Note: the PDK is modified. The flow below ran on IHP SG13G2 with a modified .lib file, in which the cells' delays, pin capacitances and power were randomly rescaled. The results are therefore not those of the original IHP SG13G2. The other PDK files (.lef, .gds, wire RC) are unchanged.

$ cat config.mk
export PLATFORM = ihp-sg13g2
export DESIGN_NAME = addsub_pipe
export DESIGN_NICKNAME = d
export VERILOG_FILES = /design/src/rtl/addsub_pipe.sv
export SDC_FILE = /design/constraint.sdc
export NUM_CORES = 1
export LEC_CHECK = 0
export ABC_AREA = 1
export BUFFER_PORTS_ARGS = -buffer_cell sg13g2_buf_2
export CAP_MARGIN = 20
export CORE_ASPECT_RATIO = 1.4
export CORE_MARGIN = 20
export CORE_UTILIZATION = 45
export DETAILED_ROUTE_END_ITERATION = 8
export LIB_FILES = /design/modified/sg13g2_stdcell_typ_1p20V_25C.lib
export MAX_ROUTING_LAYER = Metal4
export PLACE_DENSITY = 0.71
export REMOVE_ABC_BUFFERS = 1
export SYNTH_ARGS = -nofsm -noshare
export SYNTH_HDL_FRONTEND = slang
export SYNTH_SLANG_ARGS = --single-unit
$ cat constraint.sdc
create_clock -name clk -period 1.98 [get_ports clk]
set_input_delay 0.099 -clock clk [delete_from_list [all_inputs] [get_ports clk]]
set_output_delay 0.099 -clock clk [all_outputs]
set_load 0.01 [all_outputs]
$ cat src/rtl/addsub_pipe.sv
// addsub_pipe: pipelined ADD/SUB/ADC/SBC unit with a carry register for
// multi-word arithmetic and valid/ready handshakes on both sides.
// The output word is packed as {N, Z, C, V, result[WIDTH-1:0]}.
// Latency is STAGES cycles, and the unit sustains one beat per cycle while out_ready=1.
// Optional feature: define ADDSUB_SAT_EN to add the sat port. With sat=1, a result
// that overflows as a signed value clamps to the signed max or min.
module addsub_pipe #(
  parameter int WIDTH  = 32,
  parameter int STAGES = 2
) (
  input  logic             clk,
  input  logic             clr_n,
  input  logic             in_valid,
  output logic             in_ready,
  input  logic [1:0]       op,
  input  logic [WIDTH-1:0] in1,
  input  logic [WIDTH-1:0] in2,
  output logic             out_valid,
  input  logic             out_ready,
  output logic [WIDTH+3:0] out
`ifdef ADDSUB_SAT_EN
  ,
  input  logic             sat
`endif
);

  localparam int OW = WIDTH + 4;

  if (WIDTH < 4 || STAGES < 1 || STAGES > 3) begin : g_bad_param
    $error("addsub_pipe: WIDTH must be >= 4 and STAGES must be 1..3");
  end

  logic              cf;
  logic [WIDTH-1:0]  b_eff;
  logic              cin;
  logic [WIDTH:0]    sum;
  logic              c_flag;
  logic              v_flag;
  logic [WIDTH-1:0]  res;
  logic [OW-1:0]     beat_word;
  logic              accept;

  logic [STAGES-1:0] slot_valid;
  logic [OW-1:0]     slot_data [STAGES];
  logic [STAGES-1:0] move;

  // Operand prep: op[0] selects subtract (invert b), op[1] selects carry-in from cf
  always_comb begin
    b_eff = op[0] ? ~in2 : in2;
    cin   = op[1] ? cf : op[0];
  end

  // Full-width sum with carry out, plus the carry and signed-overflow flags
  always_comb begin
    sum    = {1'b0, in1} + {1'b0, b_eff} + {{WIDTH{1'b0}}, cin};
    c_flag = sum[WIDTH];
    v_flag = (in1[WIDTH-1] == b_eff[WIDTH-1]) && (sum[WIDTH-1] != in1[WIDTH-1]);
  end

  // Result selection; the clamp direction follows the sign of operand A
  always_comb begin
    res = sum[WIDTH-1:0];
`ifdef ADDSUB_SAT_EN
    if (sat && v_flag) begin
      res = in1[WIDTH-1] ? {1'b1, {(WIDTH-1){1'b0}}} : {1'b0, {(WIDTH-1){1'b1}}};
    end
`endif
    beat_word = {res[WIDTH-1], (res == '0), c_flag, v_flag, res};
  end

  // Slot k may load when it is empty or its content moves on; chain runs from the output end
  always_comb begin
    logic chain;
    move  = '0;
    chain = !slot_valid[STAGES-1] || out_ready;
    move[STAGES-1] = chain;
    for (int k = STAGES - 2; k >= 0; k--) begin
      chain   = !slot_valid[k] || chain;
      move[k] = chain;
    end
  end

  assign in_ready  = move[0];
  assign accept    = in_valid && in_ready;
  assign out_valid = slot_valid[STAGES-1];
  assign out       = slot_data[STAGES-1];

  // Carry register follows acceptance order, so chained ADC/SBC see the previous beat's C
  always_ff @(posedge clk or negedge clr_n) begin
    if (!clr_n) begin
      cf <= 1'b0;
    end else if (accept) begin
      cf <= c_flag;
    end
  end

  // Pipeline slots: each slot takes its predecessor's content whenever it is allowed to move
  always_ff @(posedge clk or negedge clr_n) begin
    if (!clr_n) begin
      slot_valid <= '0;
      for (int k = 0; k < STAGES; k++) begin
        slot_data[k] <= '0;
      end
    end else begin
      if (move[0]) begin
        slot_valid[0] <= accept;
        if (accept) begin
          slot_data[0] <= beat_word;
        end
      end
      for (int k = 1; k < STAGES; k++) begin
        if (move[k]) begin
          slot_valid[k] <= slot_valid[k-1];
          if (slot_valid[k-1]) begin
            slot_data[k] <= slot_data[k-1];
          end
        end
      end
    end
  end

endmodule

$ cat ihp-sg13g2_excerpts/config.mk
# From ihp-sg13g2/config.mk (excerpt)
# A value set with ?= is a default, which the design's own settings replace.
export DONT_USE_CELLS += \
sg13g2_lgcp_1 \
sg13g2_sighold \
sg13g2_slgcp_1 \
sg13g2_dfrbp_2
export IO_PLACER_V ?= Metal2
export IO_PLACER_H ?= Metal3
export MIN_ROUTING_LAYER    ?= Metal2
export MAX_ROUTING_LAYER    ?= Metal5
$ cat ihp-sg13g2_excerpts/tech.lef
# From ihp-sg13g2/lef/sg13g2_tech.lef (excerpt)
LAYER Metal2
  TYPE ROUTING ;
  DIRECTION VERTICAL ;
  PITCH 0.48 ;
  WIDTH 0.20 ;
END Metal2
LAYER Metal3
  TYPE ROUTING ;
  DIRECTION HORIZONTAL ;
  PITCH 0.42 ;
  WIDTH 0.20 ;
END Metal3
LAYER Metal4
  TYPE ROUTING ;
  DIRECTION VERTICAL ;
  PITCH 0.48 ;
  WIDTH 0.20 ;
END Metal4
LAYER Metal5
  TYPE ROUTING ;
  DIRECTION HORIZONTAL ;
  PITCH 0.42 ;
  WIDTH 0.20 ;
END Metal5
# From ihp-sg13g2/lef/sg13g2_stdcell.lef (excerpt)
SITE CoreSite
  CLASS CORE ;
  SIZE 0.48 BY 3.78 ;
END CoreSite
$ cat ihp-sg13g2_excerpts/setRC.tcl
# From ihp-sg13g2/setRC.tcl (excerpt)
# Resistance in kohm and capacitance in pF, per um of wire. Final timing uses extracted values instead.
set_layer_rc -layer Metal2 -resistance 2.53519E-03 -capacitance 1.69121E-04
set_layer_rc -layer Metal3 -resistance 1.54329E-03 -capacitance 1.82832E-04
set_layer_rc -layer Metal4 -resistance 6.31424E-04 -capacitance 1.66454E-04
set_layer_rc -layer Metal5 -resistance 6.84051E-04 -capacitance 8.57431E-05
set_wire_rc -signal -resistance 2.07259E-03 -capacitance 1.73072E-04
set_wire_rc -clock -resistance 2.48603E-03 -capacitance 1.44812E-04
$ cat ihp-sg13g2_excerpts/modified/cells.lib
/* modified .lib (not the original values) */
/* Excerpt of the modified library that the flow read. It holds, for a selection of cell families,
   the type with the most instances after synthesis of run 1. Some cells of the worst setup path
   after synthesis of run 1 are included. Delay tables are given for some arcs of that path, cut to
   the rows and columns near its slews and loads. The other tables are samples, cut to their first
   index points. Other cells, attributes and tables are omitted. */
/* /design/modified/sg13g2_stdcell_typ_1p20V_25C.lib (modified) */
library (sg13g2_stdcell_typ_1p20V_25C) {
  delay_model : table_lookup;
  capacitive_load_unit (1,pf);
  leakage_power_unit : "1pW";
  time_unit : "1ns";
  voltage_unit : "1V";
  input_threshold_pct_fall : 50;
  input_threshold_pct_rise : 50;
  nom_voltage : 1.2;
  output_threshold_pct_fall : 50;
  output_threshold_pct_rise : 50;
  slew_lower_threshold_pct_fall : 20;
  slew_lower_threshold_pct_rise : 20;
  slew_upper_threshold_pct_fall : 80;
  slew_upper_threshold_pct_rise : 80;
  power_lut_template (POWER_7x7ds1) {
    variable_1 : input_transition_time;
    variable_2 : total_output_net_capacitance;
  }
  lu_table_template (TIMING_DELAY_7x7ds1) {
    variable_1 : input_net_transition;
    variable_2 : total_output_net_capacitance;
  }
  power_lut_template (passive_POWER_7x1ds1) {
    variable_1 : input_transition_time;
  }
  cell (sg13g2_a21oi_1) {
    area : 9.072;
    cell_leakage_power : 73.2653;
    pin (Y) {
      direction : "output";
      function : "!((A1*A2)+B1)";
      timing () {
        related_pin : "A1";
        timing_sense : negative_unate;
        timing_type : combinational;
        cell_rise (TIMING_DELAY_7x7ds1) {
          index_1 ("0.0186, 0.0966");
          index_2 ("0.001, 0.0234, 0.039");
          values ( \
            "0.0487866, 0.185851, 0.279485", \
            "0.0755537, 0.219608, 0.313684" \
          );
        }
      }
    }
    pin (A1) {
      direction : "input";
      capacitance : 0.00385782;
    }
    pin (A2) {
      direction : "input";
      capacitance : 0.00390335;
    }
    pin (B1) {
      direction : "input";
      capacitance : 0.00368421;
    }
  }
  cell (sg13g2_and2_1) {
    area : 9.072;
    cell_leakage_power : 77.0616;
    pin (X) {
      direction : "output";
      function : "(A*B)";
      timing () {
        related_pin : "A";
        timing_sense : positive_unate;
        timing_type : combinational;
        cell_rise (TIMING_DELAY_7x7ds1) {
          index_1 ("0.0186, 0.0966");
          index_2 ("0.001, 0.0234");
          values ( \
            "0.0444193, 0.0905049", \
            "0.0659864, 0.112724" \
          );
        }
      }
    }
    pin (A) {
      direction : "input";
      capacitance : 0.00287309;
    }
    pin (B) {
      direction : "input";
      capacitance : 0.00286582;
    }
  }
  cell (sg13g2_buf_1) {
    area : 7.2576;
    cell_leakage_power : 90.4599;
    pin (X) {
      direction : "output";
      function : "A";
      timing () {
        related_pin : "A";
        timing_sense : positive_unate;
        timing_type : combinational;
        cell_rise (TIMING_DELAY_7x7ds1) {
          index_1 ("0.0186, 0.0966");
          index_2 ("0.001, 0.0234");
          values ( \
            "0.0357846, 0.0830268", \
            "0.0597415, 0.107444" \
          );
        }
      }
    }
    pin (A) {
      direction : "input";
      capacitance : 0.00237656;
    }
  }
  cell (sg13g2_dfrbpq_1) {
    area : 48.9888;
    cell_leakage_power : 500.306;
    pin (Q) {
      direction : "output";
      function : "IQ";
      timing () {
        related_pin : "CLK";
        timing_sense : non_unate;
        timing_type : rising_edge;
        cell_fall (TIMING_DELAY_7x7ds1) {
          index_1 ("0.0186, 0.0966");
          index_2 ("0.001, 0.0234");
          values ( \
            "0.160456, 0.217483", \
            "0.19957, 0.256727" \
          );
        }
      }
    }
    pin (CLK) {
      direction : "input";
      capacitance : 0.00318513;
      internal_power () {
        rise_power (passive_POWER_7x1ds1) {
          index_1 ("0.0186, 0.0966, 0.174");
          values ( \
            "0.0174539, 0.0168436, 0.0168853" \
          );
        }
      }
    }
    pin (D) {
      direction : "input";
      capacitance : 0.00163256;
    }
    pin (RESET_B) {
      direction : "input";
      capacitance : 0.00584966;
    }
    ff (IQ,IQN) {
      clear : "RESET_B'";
      clocked_on : "CLK";
      next_state : "D";
    }
  }
  cell (sg13g2_inv_1) {
    area : 5.4432;
    cell_leakage_power : 66.7834;
    pin (Y) {
      direction : "output";
      function : "!(A)";
    }
    pin (A) {
      direction : "input";
      capacitance : 0.00286745;
    }
  }
  cell (sg13g2_inv_2) {
    area : 7.2576;
    pin (Y) {
      direction : "output";
      function : "!(A)";
      timing () {
        related_pin : "A";
        timing_sense : negative_unate;
        timing_type : combinational;
        cell_rise (TIMING_DELAY_7x7ds1) {
          index_1 ("0.0186, 0.0966");
          index_2 ("0.001, 0.0468");
          values ( \
            "0.0198488, 0.0935753", \
            "0.0373665, 0.140655" \
          );
        }
      }
    }
    pin (A) {
      direction : "input";
      capacitance : 0.00567488;
    }
  }
  cell (sg13g2_mux2_1) {
    area : 18.144;
    cell_leakage_power : 145.34;
    pin (X) {
      direction : "output";
      function : "(!S*A0)+(S*A1)";
      timing () {
        related_pin : "A0";
        timing_sense : positive_unate;
        timing_type : combinational;
        cell_rise (TIMING_DELAY_7x7ds1) {
          index_1 ("0.0186, 0.0966, 0.174");
          index_2 ("0.001, 0.0234, 0.039");
          values ( \
            "0.0793178, 0.150218, 0.194784", \
            "0.114972, 0.186207, 0.23087", \
            "0.139235, 0.211366, 0.256173" \
          );
        }
      }
      internal_power () {
        related_pin : "S";
        rise_power (POWER_7x7ds1) {
          index_1 ("0.0186, 0.0966");
          index_2 ("0.001, 0.0234");
          values ( \
            "0.0126167, 0.0131457", \
            "0.0124897, 0.012992" \
          );
        }
      }
    }
    pin (A0) {
      direction : "input";
      capacitance : 0.00325324;
    }
    pin (A1) {
      direction : "input";
      capacitance : 0.00337499;
    }
    pin (S) {
      direction : "input";
      capacitance : 0.00590886;
    }
  }
  cell (sg13g2_nand2_1) {
    area : 7.2576;
    cell_leakage_power : 72.3086;
    pin (Y) {
      direction : "output";
      function : "!(A*B)";
    }
    pin (A) {
      direction : "input";
      capacitance : 0.0024819;
    }
    pin (B) {
      direction : "input";
      capacitance : 0.00256118;
    }
  }
  cell (sg13g2_nand2_2) {
    area : 10.8864;
    pin (Y) {
      direction : "output";
      function : "!(A*B)";
      timing () {
        related_pin : "A";
        timing_sense : negative_unate;
        timing_type : combinational;
        cell_fall (TIMING_DELAY_7x7ds1) {
          index_1 ("0.0186, 0.0966");
          index_2 ("0.001, 0.0468, 0.078");
          values ( \
            "0.0299797, 0.138766, 0.210584", \
            "0.0525573, 0.183476, 0.256166" \
          );
        }
      }
    }
    pin (A) {
      direction : "input";
      capacitance : 0.00480879;
    }
    pin (B) {
      direction : "input";
      capacitance : 0.00491329;
    }
  }
  cell (sg13g2_nor2_1) {
    area : 7.2576;
    cell_leakage_power : 87.0697;
    pin (Y) {
      direction : "output";
      function : "!(A+B)";
      internal_power () {
        related_pin : "B";
        rise_power (POWER_7x7ds1) {
          index_1 ("0.0186, 0.0966");
          index_2 ("0.001, 0.0234");
          values ( \
            "0.00208262, 0.00247215", \
            "0.00200484, 0.002236" \
          );
        }
      }
    }
    pin (A) {
      direction : "input";
      capacitance : 0.00258458;
    }
    pin (B) {
      direction : "input";
      capacitance : 0.0024812;
    }
  }
  cell (sg13g2_nor3_1) {
    area : 9.072;
    pin (Y) {
      direction : "output";
      function : "!(A+B+C)";
      timing () {
        related_pin : "C";
        timing_sense : negative_unate;
        timing_type : combinational;
        cell_rise (TIMING_DELAY_7x7ds1) {
          index_1 ("0.0186, 0.0966, 0.174");
          index_2 ("0.001, 0.0234");
          values ( \
            "0.0395784, 0.18425", \
            "0.0575482, 0.20543", \
            "0.0694063, 0.227266" \
          );
        }
      }
    }
    pin (A) {
      direction : "input";
      capacitance : 0.00255933;
    }
    pin (B) {
      direction : "input";
      capacitance : 0.00256892;
    }
    pin (C) {
      direction : "input";
      capacitance : 0.00246395;
    }
  }
  cell (sg13g2_o21ai_1) {
    area : 9.072;
    cell_leakage_power : 77.2504;
    pin (Y) {
      direction : "output";
      function : "!((A1+A2)*B1)";
      timing () {
        related_pin : "A1";
        timing_sense : negative_unate;
        timing_type : combinational;
        cell_rise (TIMING_DELAY_7x7ds1) {
          index_1 ("0.0186, 0.0966");
          index_2 ("0.001, 0.0234, 0.039");
          values ( \
            "0.0775361, 0.259407, 0.383941", \
            "0.110604, 0.296997, 0.42186" \
          );
        }
      }
    }
    pin (A1) {
      direction : "input";
      capacitance : 0.00300068;
    }
    pin (A2) {
      direction : "input";
      capacitance : 0.00297313;
    }
    pin (B1) {
      direction : "input";
      capacitance : 0.00285657;
    }
  }
  cell (sg13g2_xor2_1) {
    area : 14.5152;
    cell_leakage_power : 155.246;
    pin (X) {
      direction : "output";
      function : "(A^B)";
      timing () {
        related_pin : "A";
        timing_sense : non_unate;
        timing_type : combinational;
        cell_rise (TIMING_DELAY_7x7ds1) {
          index_1 ("0.0186, 0.0966");
          index_2 ("0.001, 0.0234");
          values ( \
            "0.0687097, 0.22308", \
            "0.102187, 0.261807" \
          );
        }
      }
    }
    pin (A) {
      direction : "input";
      capacitance : 0.00626234;
    }
    pin (B) {
      direction : "input";
      capacitance : 0.00559781;
    }
  }
}
Results with the modified .lib:
# --- Word level (Yosys, flattened, before mapping) ---
# Index checks and enable logic that the tools add are counted.
totals:
  regBits: 75
  inputBits: 70
classes:
  n_addsub: 2
  n_eq_ne: 2
  muxes: 2
  bitwise_logic: 1
  n_reduce_logical: 9
op_table:
  columns: ["op", "n"]
  rows:
  - ["adder 32 x 32 -> 33 bit", 1]
  - ["adder 33 x 1 -> 33 bit", 1]
  - ["zero test 32 bit", 1]
  - ["two-way mux 32 bit", 1]
  - ["inverter 32 bit", 1]
  - ["AND reduction 2 bit", 2]
  - ["logical AND 1 bit", 2]
  - ["zero test 1 bit", 2]
  - ["logical OR 1 bit", 2]
  - ["== test 1 bit", 1]
  - ["two-way mux 1 bit", 1]
  - ["!= test 1 bit", 1]

# --- Depth between registers and ports, before layout ---
# Gate-level depths: netlist of run 1.
logic_depth:
  depth_word: 6
  mapped_depth: 43
  depth_no_buf: 42

# --- Worst setup path before layout of run 1 ---
# Ideal clock, no wire load.
synth_path:
  path_kind: "flip-flop to flip-flop"
  start: "register slot_valid[1]"
  end: "register slot_data[70] in the netlist's numbering"
  t_arrival_ns: 1.649
  required_time_ns: 1.862
  setup_slack_ns: 0.213
  path_stages_with_launch: 30
  period_less_slack_ns: 1.767
  cell_sequence: "dfrbpq_1 -> nor2b_1 -> nand2_1 -> and2_1 -> buf_1 -> inv_2 -> nor2_1 -> nand2_2 -> nor3_1 -> nand2_2 -> nor2_1 -> nor2b_2 -> nand2_1 -> nor3_1 -> nand2_2 -> nor3_2 -> nand2_2 -> nor3_2 -> nand2_2 -> nor3_1 -> nand2_2 -> nor3_2 -> nand2_2 -> nor2_2 -> nand2_2 -> nor2_2 -> nand2_2 -> nor2_2 -> nor2b_2 -> inv_2"
synth_between:
  elab_chain_cells: 5
synth_lines:
  columns: ["element", "line", "source"]
  rows:
  - ["from (decl)", "43", "logic [STAGES-1:0] slot_valid;"]
  - ["from (signal, indexed assignment)", "113", "slot_valid[k] <= slot_valid[k-1];"]
  - ["zero test 1 bit (*)", "75", "chain = !slot_valid[STAGES-1] || out_ready;"]
  - ["logical OR 1 bit (*)", "75", null]
  - ["logical OR 1 bit (*)", "78", "chain = !slot_valid[k] || chain;"]
  - ["via in_ready", "14", "output logic in_ready,"]
  - ["logical AND 1 bit", "84", "assign accept = in_valid && in_ready;"]
  - ["AND reduction 2 bit (no line) (*)", null, null]
  - ["to (signal, indexed assignment)", "115", "slot_data[k] <= slot_data[k-1];"]
  - ["to (decl)", "44", "logic [OW-1:0] slot_data [STAGES];"]
# The timed path passes the listed nets; every way through them passes the cells marked *.
# A chain may end at the register's enable or synchronous reset.

# --- Cells and area after synthesis of run 1, for the excerpt's cell types ---
synth_cells_by_type:
  columns: ["cell", "n", "total_area_um2"]
  rows:
  - ["nor2_1", 187, 1357.2]
  - ["inv_1", 78, 424.6]
  - ["dfrbpq_1", 72, 3527.2]
  - ["buf_1", 48, 348.4]
  - ["a21oi_1", 46, 417.3]
  - ["nand2_1", 35, 254.0]
  - ["mux2_1", 32, 580.6]
  - ["xor2_1", 30, 435.5]
  - ["nor3_1", 28, 254.0]
  - ["and2_1", 19, 172.4]
  - ["nand2_2", 11, 119.8]
  - ["o21ai_1", 3, 27.2]
  - ["inv_2", 2, 14.5]
  - ["types not in the excerpt (8)", 103, 1313.6]
  - ["total", 694, 9246.2]

# --- Worst setup path after synthesis of run 1, arc by arc ---
# Ideal clock, no wire load.
synth_path_start:
  path_kind: "flip-flop to flip-flop"
  launch_clk_at_ns: 0.0000
synth_path_arcs:
  columns: ["cell", "arc", "edge_in_out", "in_slew_ns", "load_pF", "arc_delay_ns"]
  rows:
  - ["dfrbpq_1", "CLK -> Q", "rise -> fall", 0.0000, 0.0119, 0.1789]
  - ["nor2b_1", "B_N -> Y", "fall -> fall", 0.0476, 0.0073, 0.0624]
  - ["nand2_1", "A -> Y", "fall -> rise", 0.0267, 0.0148, 0.0712]
  - ["and2_1", "A -> X", "rise -> rise", 0.0808, 0.0024, 0.0646]
  - ["buf_1", "A -> X", "rise -> rise", 0.0176, 0.0107, 0.0560]
  - ["inv_2", "A -> Y", "rise -> fall", 0.0384, 0.0099, 0.0373]
  - ["nor2_1", "A -> Y", "fall -> rise", 0.0273, 0.0089, 0.0655]
  - ["nand2_2", "B -> Y", "rise -> fall", 0.0680, 0.0026, 0.0565]
  - ["nor3_1", "B -> Y", "fall -> rise", 0.0416, 0.0049, 0.0817]
  - ["nand2_2", "A -> Y", "rise -> fall", 0.0735, 0.0024, 0.0497]
  - ["nor2_1", "B -> Y", "fall -> rise", 0.0332, 0.0023, 0.0343]
  - ["nor2b_2", "B_N -> Y", "rise -> rise", 0.0294, 0.0025, 0.0636]
  - ["[... 6 more ...]", null, null, null, null, null]
  - ["nand2_2", "A -> Y", "rise -> fall", 0.0500, 0.0024, 0.0426]
  - ["nor3_1", "C -> Y", "fall -> rise", 0.0284, 0.0049, 0.0670]
  - ["nand2_2", "A -> Y", "rise -> fall", 0.0748, 0.0046, 0.0560]
  - ["nor3_2", "C -> Y", "fall -> rise", 0.0411, 0.0049, 0.0509]
  - ["nand2_2", "A -> Y", "rise -> fall", 0.0528, 0.0046, 0.0493]
  - ["nor2_2", "B -> Y", "fall -> rise", 0.0356, 0.0049, 0.0345]
  - ["nand2_2", "A -> Y", "rise -> fall", 0.0297, 0.0046, 0.0421]
  - ["nor2_2", "B -> Y", "fall -> rise", 0.0312, 0.0051, 0.0341]
  - ["nand2_2", "B -> Y", "rise -> fall", 0.0298, 0.0046, 0.0486]
  - ["nor2_2", "B -> Y", "fall -> rise", 0.0349, 0.0050, 0.0345]
  - ["nor2b_2", "A -> Y", "rise -> fall", 0.0298, 0.0056, 0.0208]
  - ["inv_2", "A -> Y", "fall -> rise", 0.0192, 0.0016, 0.0210]
synth_capture:
  t_arrival_ns: 1.6492
  required_time_ns: 1.8622
  setup_slack_ns: 0.2131

Results with the modified .lib:
==> results of run 1 <==
## per-stage QoR
stage | utilization, % | hold WS [ps] | setup slack [ps] | cells
after floorplan | - | 193.8 | -313.7 | 642
after global placement | 50.12 | 249.4 | -5.837 | 791
after detailed placement | 50.12 | 258.0 | -32.58 | 791
after CTS | 54.09 | 43.51 | 2.253 | 816
after global routing | 54.30 | 65.52 | -39.94 | 817
final | 54.30 | 53.74 | 71.30 | 817
## synthesized netlist by cell type, types with 3 or more instances
master    number  share of area [%]
a21oi_1       46                4.5
and2_1        19                1.9
buf_1         48                3.8
dfrbpq_1      72                 38
inv_1         78                4.6
mux2_1        32                6.3
nand2_1       35                2.7
nand2_2       11                1.3
nor2_1       187                 15
nor2_2        36                4.2
nor2b_1       10               0.98
nor2b_2       34                4.7
nor3_1        28                2.7
nor3_2        12                2.1
o21ai_1        3               0.29
xnor2_1        5               0.78
xor2_1        30                4.7
## where the power goes
part           switching, mW  internal [mW]
sequential             0.139           3.90
combinational          0.605          0.682
clock                  0.523           1.51
## layer usage
| metal | share of wire (%) | wire (um) | up-vias |
|---|---|---|---|
| Metal1 | - | - | 2394 |
| Metal2 | 57 | 9285 | 1792 |
| Metal3 | 42 | 6828 | 60 |
| Metal4 | 1.6 | 257 | 0 |
| Metal5 | 0 | 0 | - |
## state kept, by name, summed over array words and instances, names as in the netlist
| register | flops |
|---|---|
| slot_valid | 2 |
| slot_data | 35 |
| out | 35 |
## placed cells by master (no fill, tap or decap), types with 10 or more instances in the layout
| cell | synthesis | layout |
|---|---|---|
| nor2_2 | 36 | 38 |
| nor2b_1 | 10 | 10 |
| mux2_1 | 32 | 32 |
| nor3_2 | 12 | 16 |
| nor2_1 | 187 | 185 |
| dfrbpq_1 | 72 | 71 |
| buf_1 | 48 | 41 |
| nand2_1 | 35 | 34 |
| buf_2 | 2 | 108 |
| nor3_1 | 28 | 24 |
| a21oi_1 | 46 | 46 |
| and2_1 | 19 | 19 |
| inv_1 | 78 | 86 |
| nand2_2 | 11 | 12 |
| nor2b_2 | 34 | 34 |
| buf_16 | 2 | 16 |
| xor2_1 | 30 | 30 |
## how the worst max path moves through the flow
stage	to	startpoint	slack (ps)	cells after the start
floorplan	slot_data[70]	slot_valid[1]	-310	28
global placement	slot_data[70]	op[0]	-6	29
detailed placement	slot_data[70]	op[0]	-30	32
CTS	slot_data[70]	slot_data[69]	2	31
global route	slot_data[70]	slot_data[69]	-40	28
finish	slot_data[70]	slot_data[69]	70	28
## area by class of cell
type / instances / area (um2)
clock inverter: 8 / 43.55
timing repair buffer: 150 / 1301
fill: 1167 / 9194
clock buffer: 17 / 749.3
inverter: 80 / 439.1
multi-input combinational: 490 / 4863
sequential: 72 / 3529
## repair_timing
action | CTS | global route
pin swaps | 0 | 5
hold endpoints to repair | 0 | 0
resized for setup | 1 | 7
setup buffers | 0 | 1
endpoints found under the setup margin | 1 | 4
## kinds of logic after synthesis
| kind of cell | synth area share, % |
|---|---|
| flops | 38.15 |
| compound gates | 4.808 |
| mux | 6.279 |
| simple gates | 35.58 |
| xor+xnor | 5.495 |
| buf+inv | 9.694 |
## critical path: cells and delay by family, from the launching register on
kind | cells | cell delay (ps)
AND/OR/NAND/NOR | 26 | 1400
XOR/XNOR | 1 | 170
buffers and inverters | 1 | 20
flip-flops | 1 | 200
==> impl_metrics.json, run 1 <==
{
  "busiest_layer": "Metal2",
  "postRouteAntennaNets": 0,
  "totalPowerFinal_mw": 7.362,
  "start_util_pct": 45.96,
  "critPathMostFrequentCell": "nand2_2",
  "num_tap_cells": 0,
  "diodes": 0,
  "port_buffers": 107,
  "r2r_start": "slot_data[69]",
  "finalClockSkew_ps": 4.019,
  "holdCritStartpoint": "in_valid",
  "cp.required_ps": 2070,
  "final_nets": 881,
  "metal2_usage_pct": 17.19,
  "ctsHoldBuffers": 0,
  "hold_viol_final": 0,
  "p_per_area_nw_per_um2": 673.9,
  "cts-root-buf": "buf_8",
  "fin_crit_sh_pct": 96.40,
  "wl_per_cell_um": 20.04,
  "drt_pass1_iterations": 4,
  "cts_buffers": 17,
  "cts_sinks": 72,
  "max_freq_ghz": 0.5239,
  "synthToLayoutAreaGrowth_pct": 18.15,
  "globalRouteOverflowTotal": 0,
  "crit_type": "flop to flop",
  "setup_tns_ps": 0,
  "drv_fanout": 1,
  "wirelength_um": 16370,
  "hold-path-endpoint": "slot_valid[0]",
  "avgSynthCellArea_um2": 13.32,
  "synthCells": 694,
  "synth_area_um2": 9246,
  "r2r_end": "slot_data[70]",
  "clk_path_buf_depth": 2,
  "synth_cell_type_count": 21,
  "cts_tree": "built",
  "drive_above_1_share_pct": 28.27,
  "synth_flop_cell": "dfrbpq_1",
  "critPathCaptureType": "flop",
  "drt_drc_violations_left": 0,
  "drv_slew": 0,
  "die_h_um": 209.6,
  "ys_warn_count": 1,
  "die_x_um": 161.1,
  "gp_congestion": 0.6583,
  "peakVddDrop_mv": 13.10,
  "max_slew_margin_pct": 92.45,
  "clk_latency_ps": 210,
  "use_metal3_pct": 10.04,
  "grt_pass1_wl_um": 26130,
  "worst_pin_slew_ps": 189.3,
  "die_area_um2": 33780,
  "htreeDepth": 4,
  "worstPathArrival_ps": 2000,
  "core_area_um2": 20120,
  "synth_seq_cells": 72,
  "ys_seq_area_share_pct": 38.15,
  "r2r.worst_path.cells": 28,
  "hp-class": "primary input to flop",
  "cp_max_fo": 2,
  "grt_max_degree": 17,
  "dp_hpwl_um": 13720,
  "placed_cell_area_um2": 10080,
  "holdPathStages": 3,
  "stdcell_area_um2": 10920,
  "status": "complete, but fails checks",
  "regToRegSetupSlack_ps": 70,
  "vias": 4246,
  "violations": "fanout limit",
  "finalSetupViolCount": 0,
  "clkTransAtPathRegs_ps": 20,
  "grt_antenna_before_repair": 0,
  "cpMaxStageDelayCell": "dfrbpq_2",
  "ioPinCount": 108,
  "grt_pass1_vias": 4350,
  "viasPerCell": 5.197,
  "grt_util_metal4_pct": 0,
  "drtIter0Drc": 154,
  "rsz0062_at_grt": "true",
  "track_usage_pct": 9.161,
  "period_needed_ps": 1909,
  "drv_cap": 0,
  "start_kind": "flop",
  "num_rows": 44,
  "max_stage_delay_ps": 200,
  "p_leak_nw": 562.2
}
(Power assumes the default switching activity.)
==> run 2: changes to the inputs <==
- CELL_PAD_IN_SITES_DETAIL_PLACEMENT: unset -> 0
- CELL_PAD_IN_SITES_GLOBAL_PLACEMENT: unset -> 1
- CORE_UTILIZATION: 45 -> 44
- PLACE_DENSITY: 0.71 -> 0.87
Results with the modified .lib:
==> impl_metrics.json, run 2 (synthesized netlist as in run 1, its figures left out) <==
{
  "finalClockSkew_ps": 12.29,
  "globalRouteOverflowTotal": 0,
  "clk_path_buf_depth": 2,
  "wl_per_cell_um": 20.12,
  "track_usage_pct": 9.429,
  "grt_pass1_wl_um": 26700,
  "use_metal3_pct": 9.946,
  "max_stage_delay_ps": 190,
  "clkTransAtPathRegs_ps": 20,
  "vias": 4284,
  "max_slew_margin_pct": 92.26,
  "status": "complete, but fails checks",
  "grt_pass1_vias": 4371,
  "cp.required_ps": 2070,
  "num_tap_cells": 0,
  "die_x_um": 162.5,
  "violations": "fanout limit",
  "rsz0062_at_grt": "true",
  "busiest_layer": "Metal2",
  "worstPathArrival_ps": 1940,
  "cp_max_fo": 3,
  "cts_sinks": 72,
  "final_nets": 913,
  "layout_commonest_cell": "nor2_1",
  "crit_type": "flop to flop",
  "peakVddDrop_mv": 9.115,
  "stdcell_area_um2": 11170,
  "drt-metal2-wl_um": 9964,
  "finalSetupViolCount": 0,
  "postRouteAntennaNets": 0,
  "worst_pin_slew_ps": 194.0,
  "drtIter0Drc": 142,
  "gp_congestion": 0.6566,
  "cpMaxStageDelayCell": "dfrbpq_2",
  "htreeDepth": 4,
  "synthToLayoutAreaGrowth_pct": 20.84,
  "layout_common_cells": "184 x nor2_1, 110 x buf_2, 86 x inv_1",
  "p_per_area_nw_per_um2": 663.8,
  "clk_latency_ps": 210,
  "viasPerCell": 5.046,
  "drt_pass1_iterations": 7,
  "max_freq_ghz": 0.5390,
  "grt_max_degree": 17,
  "drv_fanout": 1,
  "hold_viol_final": 0,
  "metal2_usage_pct": 18.19,
  "drive_above_1_share_pct": 27.80,
  "ioPinCount": 108,
  "wirelength_um": 17080,
  "cts-root-buf": "buf_8",
  "hp-class": "primary input to flop",
  "grt_util_metal4_pct": 0,
  "metal3_wirelength_um": 6804,
  "die_area_um2": 34380,
  "diodes": 0,
  "ctsHoldBuffers": 0,
  "p_leak_nw": 557.0,
  "port_buffers": 107,
  "start_kind": "flop",
  "dp_hpwl_um": 14310,
  "die_h_um": 211.5,
  "drt_drc_violations_left": 0,
  "wl_metal4_um": 315,
  "cts_tree": "built",
  "period_needed_ps": 1855,
  "drv_cap": 0,
  "start_util_pct": 45.60,
  "fin_crit_sh_pct": 93.69,
  "drv_slew": 0,
  "grt_antenna_before_repair": 0,
  "cts_buffers": 17,
  "num_rows": 44,
  "placed_cell_area_um2": 10260,
  "core_area_um2": 20280,
  "final_core_util_pct": 55.10,
  "critPathCaptureType": "flop",
  "critPathMostFrequentCell": "nand2_2",
  "totalPowerFinal_mw": 7.417
}
## run 2: cell types whose count changed in the layout (fill, tap and decap cells not counted)
cell / change
and2_1: -1
nand2_1: -1
inv_4: +1
inv_2: -1
nor2_1: -1
nor2_2: +1
buf_1: +30
and2_2: +1
buf_2: +2
nand2_2: +1
## run 2: layer usage
metal,share of wire (%),up-vias
Metal5,0,-
Metal1,-,2461
Metal3,40,46
Metal2,58,1777
Metal4,1.8,0
## run 2: final timing paths
path                               startpoint       endpoint  slack (ps)  cells past startpoint
worst max-delay path            slot_data[69]  slot_data[70]         120                     29
worst min-delay path                 in_valid  slot_valid[0]          50                      3
worst max register to register  slot_data[69]  slot_data[70]         120                     29
worst min register to register  slot_data[67]  slot_data[67]         280                      2
max in group asynchronous               clr_n        out[12]        1320                      4
min in group asynchronous               clr_n  slot_data[63]         100                      1
## run 2: worst max-delay path: cells and delay by family (launching register included)
family | cells | cell delay (ps)
buffers and inverters | 3 | 110
and+or+nand+nor | 25 | 1310
xor gates and xnor gates | 1 | 100
DFF | 1 | 190
## run 2: where the power goes
part	internal [mW]	switching (mW)
combinational	0.724	0.612
clock	1.51	0.527
sequential	3.90	0.140
total	6.14	1.28
## run 2: cell type report
class                           instances  area [um2]
Sequential cell                        72        3529
Clock inverter                          8       43.55
Inverter                               80       442.7
Timing Repair Buffer                  182        1537
Fill cell                            1189        9105
Multi-Input combinational cell        490        4872
Clock buffer                           17       749.3
## run 2: timing repair
action | 4_1_cts | 5_1_grt
setup buffers | 0 | 9
resized for setup | 0 | 12
setup endpoints to repair | 0 | 3
## run 2: through the flow
stage               setup slack [ps]  instances  hold slack, ps  TNS [ps]
detailed placement            -61.04        815           249.2    -61.04
global placement             -0.8417        815           249.8   -0.8417
floorplan                     -313.7        642           193.8    -313.7
global route                  -55.64        849           17.79    -60.58
CTS                            28.83        840           44.93         0
finish                         124.9        849           47.82         0
==> run 3: changes to the inputs <==
- ABC_AREA: 1 -> unset
- CORE_UTILIZATION: 44 -> 45
- PLACE_DENSITY: 0.87 -> 0.85
Results with the modified .lib:
==> impl_metrics.json, run 3 <==
{
  "core_area_um2": 27300,
  "die_x_um": 182.0,
  "avgSynthCellArea_um2": 13.06,
  "fin_crit_sh_pct": 112.5,
  "internal-power_mw": 6.833,
  "max_slew_margin_pct": 86.36,
  "r2r_start": "slot_data[69]",
  "max_stage_delay_ps": 210,
  "drt_pass1_iterations": 4,
  "vias": 7432,
  "drive_above_1_share_pct": 14.70,
  "holdCritStartpoint": "in_valid",
  "ys_seq_area_share_pct": 27.77,
  "clk_latency_ps": 200,
  "grt_pass1_wl_um": 45470,
  "diodes": 0,
  "grt_pass1_vias": 7399,
  "detailedPlace.worstSlack_ps": -341.5,
  "synth_flop_cell": "dfrbpq_1",
  "layout_common_cells": "286 x buf_1, 156 x buf_2, 89 x o21ai_1",
  "cts_buffers": 17,
  "violations": "fanout limit, setup timing",
  "synth_seq_cells": 72,
  "holdPathStages": 2,
  "num_tap_cells": 0,
  "p_per_area_nw_per_um2": 524.9,
  "num_rows": 51,
  "drv_slew": 0,
  "p_leak_nw": 672.9,
  "multi_input_area_um2": 7840,
  "wirelength_um": 27890,
  "start_kind": "flop",
  "viasPerCell": 5.630,
  "stdcell_area_um2": 16100,
  "track_usage_pct": 12.00,
  "cp_max_fo": 6,
  "ioPinCount": 108,
  "peakVddDrop_mv": 11.70,
  "cts-root-buf": "buf_8",
  "worstPathArrival_ps": 2290,
  "crit_path_start": "slot_data[69]",
  "hp-class": "primary input to flop",
  "htreeDepth": 4,
  "clk_path_buf_depth": 2,
  "critPathCaptureType": "flop",
  "synth_top_area_share_pct": 27.77,
  "drv_cap": 0,
  "pwr-share-clk_pct": 24.1,
  "postRouteAntennaNets": 0,
  "switching_power_mw": 1.619,
  "synth_common_cells": "102 x buf_1, 89 x o21ai_1, 73 x nand2_1",
  "period_needed_ps": 2228,
  "area.sequential_um2": 3529,
  "clkTransAtPathRegs_ps": 20,
  "synth_area_um2": 12700,
  "yosysMostFrequentCell": "buf_1",
  "cts_tree": "built",
  "ctsHoldBuffers": 0,
  "start_util_pct": 46.54,
  "crit_type": "flop to flop",
  "regToRegSetupSlack_ps": -250,
  "cpMaxStageDelayCell": "dfrbpq_2",
  "swShare_pct": 19.16,
  "gp_congestion": 0.6614,
  "rsz0062_at_grt": "true",
  "p_comb_share_pct": 24.7,
  "synth_cell_type_count": 34,
  "r2r.worst_path.cells": 15,
  "finalClockSkew_ps": 8.027,
  "synthToLayoutAreaGrowth_pct": 26.76,
  "final_nets": 1384,
  "ys_warn_count": 1,
  "r2r_end": "slot_data[70]",
  "die_h_um": 238.8,
  "worst_slack_ps": -248.2,
  "cts_sinks": 72,
  "p_seq_share_pct": 51.2,
  "finalSetupViolCount": 7,
  "path_cells": "nand2b_1 -> a21o_1 -> a22oi_1 -> nand4_1 -> buf_2 -> buf_8 -> a21o_1 -> o21ai_1 -> xnor2_1 -> nand4_1 -> or4_1 -> or4_1 -> nor4_2 -> nand4_1 -> o21ai_1",
  "drv_fanout": 1,
  "worst_pin_slew_ps": 341.9,
  "die_area_um2": 43460,
  "hold-path-endpoint": "slot_valid[0]",
  "n_fill_cell": 1577,
  "critPathMostFrequentCell": "nand4_1",
  "wl_per_cell_um": 21.13,
  "placed_cell_area_um2": 15130,
  "hold_viol_final": 0,
  "holdWs_ps": 88.61,
  "synthTopCellsByArea": "dfrbpq_1 28%, xnor2_1 8.0%, mux2_1 6.4%, o21ai_1 6.4%, buf_1 5.8%",
  "status": "complete, but fails checks",
  "drtIter0Drc": 410,
  "yosysTopAreaCell": "dfrbpq_1",
  "synthCells": 973,
  "globalRouteOverflowTotal": 0,
  "dp_hpwl_um": 23290,
  "cp.required_ps": 2040,
  "port_buffers": 107,
  "layout_commonest_cell": "buf_1",
  "grt_max_degree": 17,
  "max_freq_ghz": 0.4488,
  "grt_antenna_before_repair": 0,
  "drt_drc_violations_left": 0
}
run 3: metrics by stage:
stage | std cells | util, % | setup TNS, ps | power, mW
after global placement | 1278 | 55.42 | -1389 | 6.334
after floorplan | 845 | - | -8904 | 5.367
after detailed placement | 1278 | 55.42 | -1508 | 6.383
after global routing | 1320 | 59.00 | -3095 | 8.759
final | 1320 | 59.00 | -1193 | 8.453
after CTS | 1317 | 58.84 | -1320 | 8.476
run 3: logic make-up after synthesis:
group / count (synthesis) / synth area share, %
simple gates: 343 / 24.60
compound gates: 244 / 19.96
buf+inv: 178 / 10.85
xor+xnor: 91 / 10.40
flops: 72 / 27.77
mux: 45 / 6.427
run 3: worst max path at each step:
stage | end | slack [ps] | cells past startpoint
floorplan | slot_data[70] | -750 | 13
global placement | slot_data[70] | -310 | 16
finish | slot_data[70] | -250 | 15
detailed placement | slot_data[70] | -340 | 18
CTS | slot_data[70] | -260 | 16
global route | slot_data[70] | -480 | 15
run 3: power groups by stage:
stage	clock network, mW	registers, mW	logic, mW
floorplan	0	4.33	1.04
detailed placement	0	4.34	2.04
global route	2.12	4.37	2.27
global placement	0	4.33	2.01
CTS	2.05	4.33	2.09
finish	2.04	4.33	2.09
run 3: worst max-delay path, delay by kind of cell (launching register included):
kind                      cells  cell delay, ps
and+or+nand+nor               7             930
AOI/OAI and AO/OA             5             660
DFF                           1             210
buffers and inverters         2             150
xor gates and xnor gates      1             150
run 3: layout make-up:
type / count / share of cell area, %
timing repair buffer: 450 / 22.79
clock buffer: 17 / 4.653
clock inverter: 8 / 0.2704
inverter: 50 / 1.690
sequential: 72 / 21.91
multi-input combinational: 723 / 48.68
run 3: timing repair:
action,4_1_cts,5_1_grt
resized for setup,7,6
setup endpoints to repair,8,16
setup buffers,17,5
pin swaps,32,18
cloned,0,0
run 3: metal layers:
layer	GRT usage (%)	wire, um
Metal4	0.1022	680
Metal2	23.66	16120
Metal5	-	0
Metal3	12.18	11090
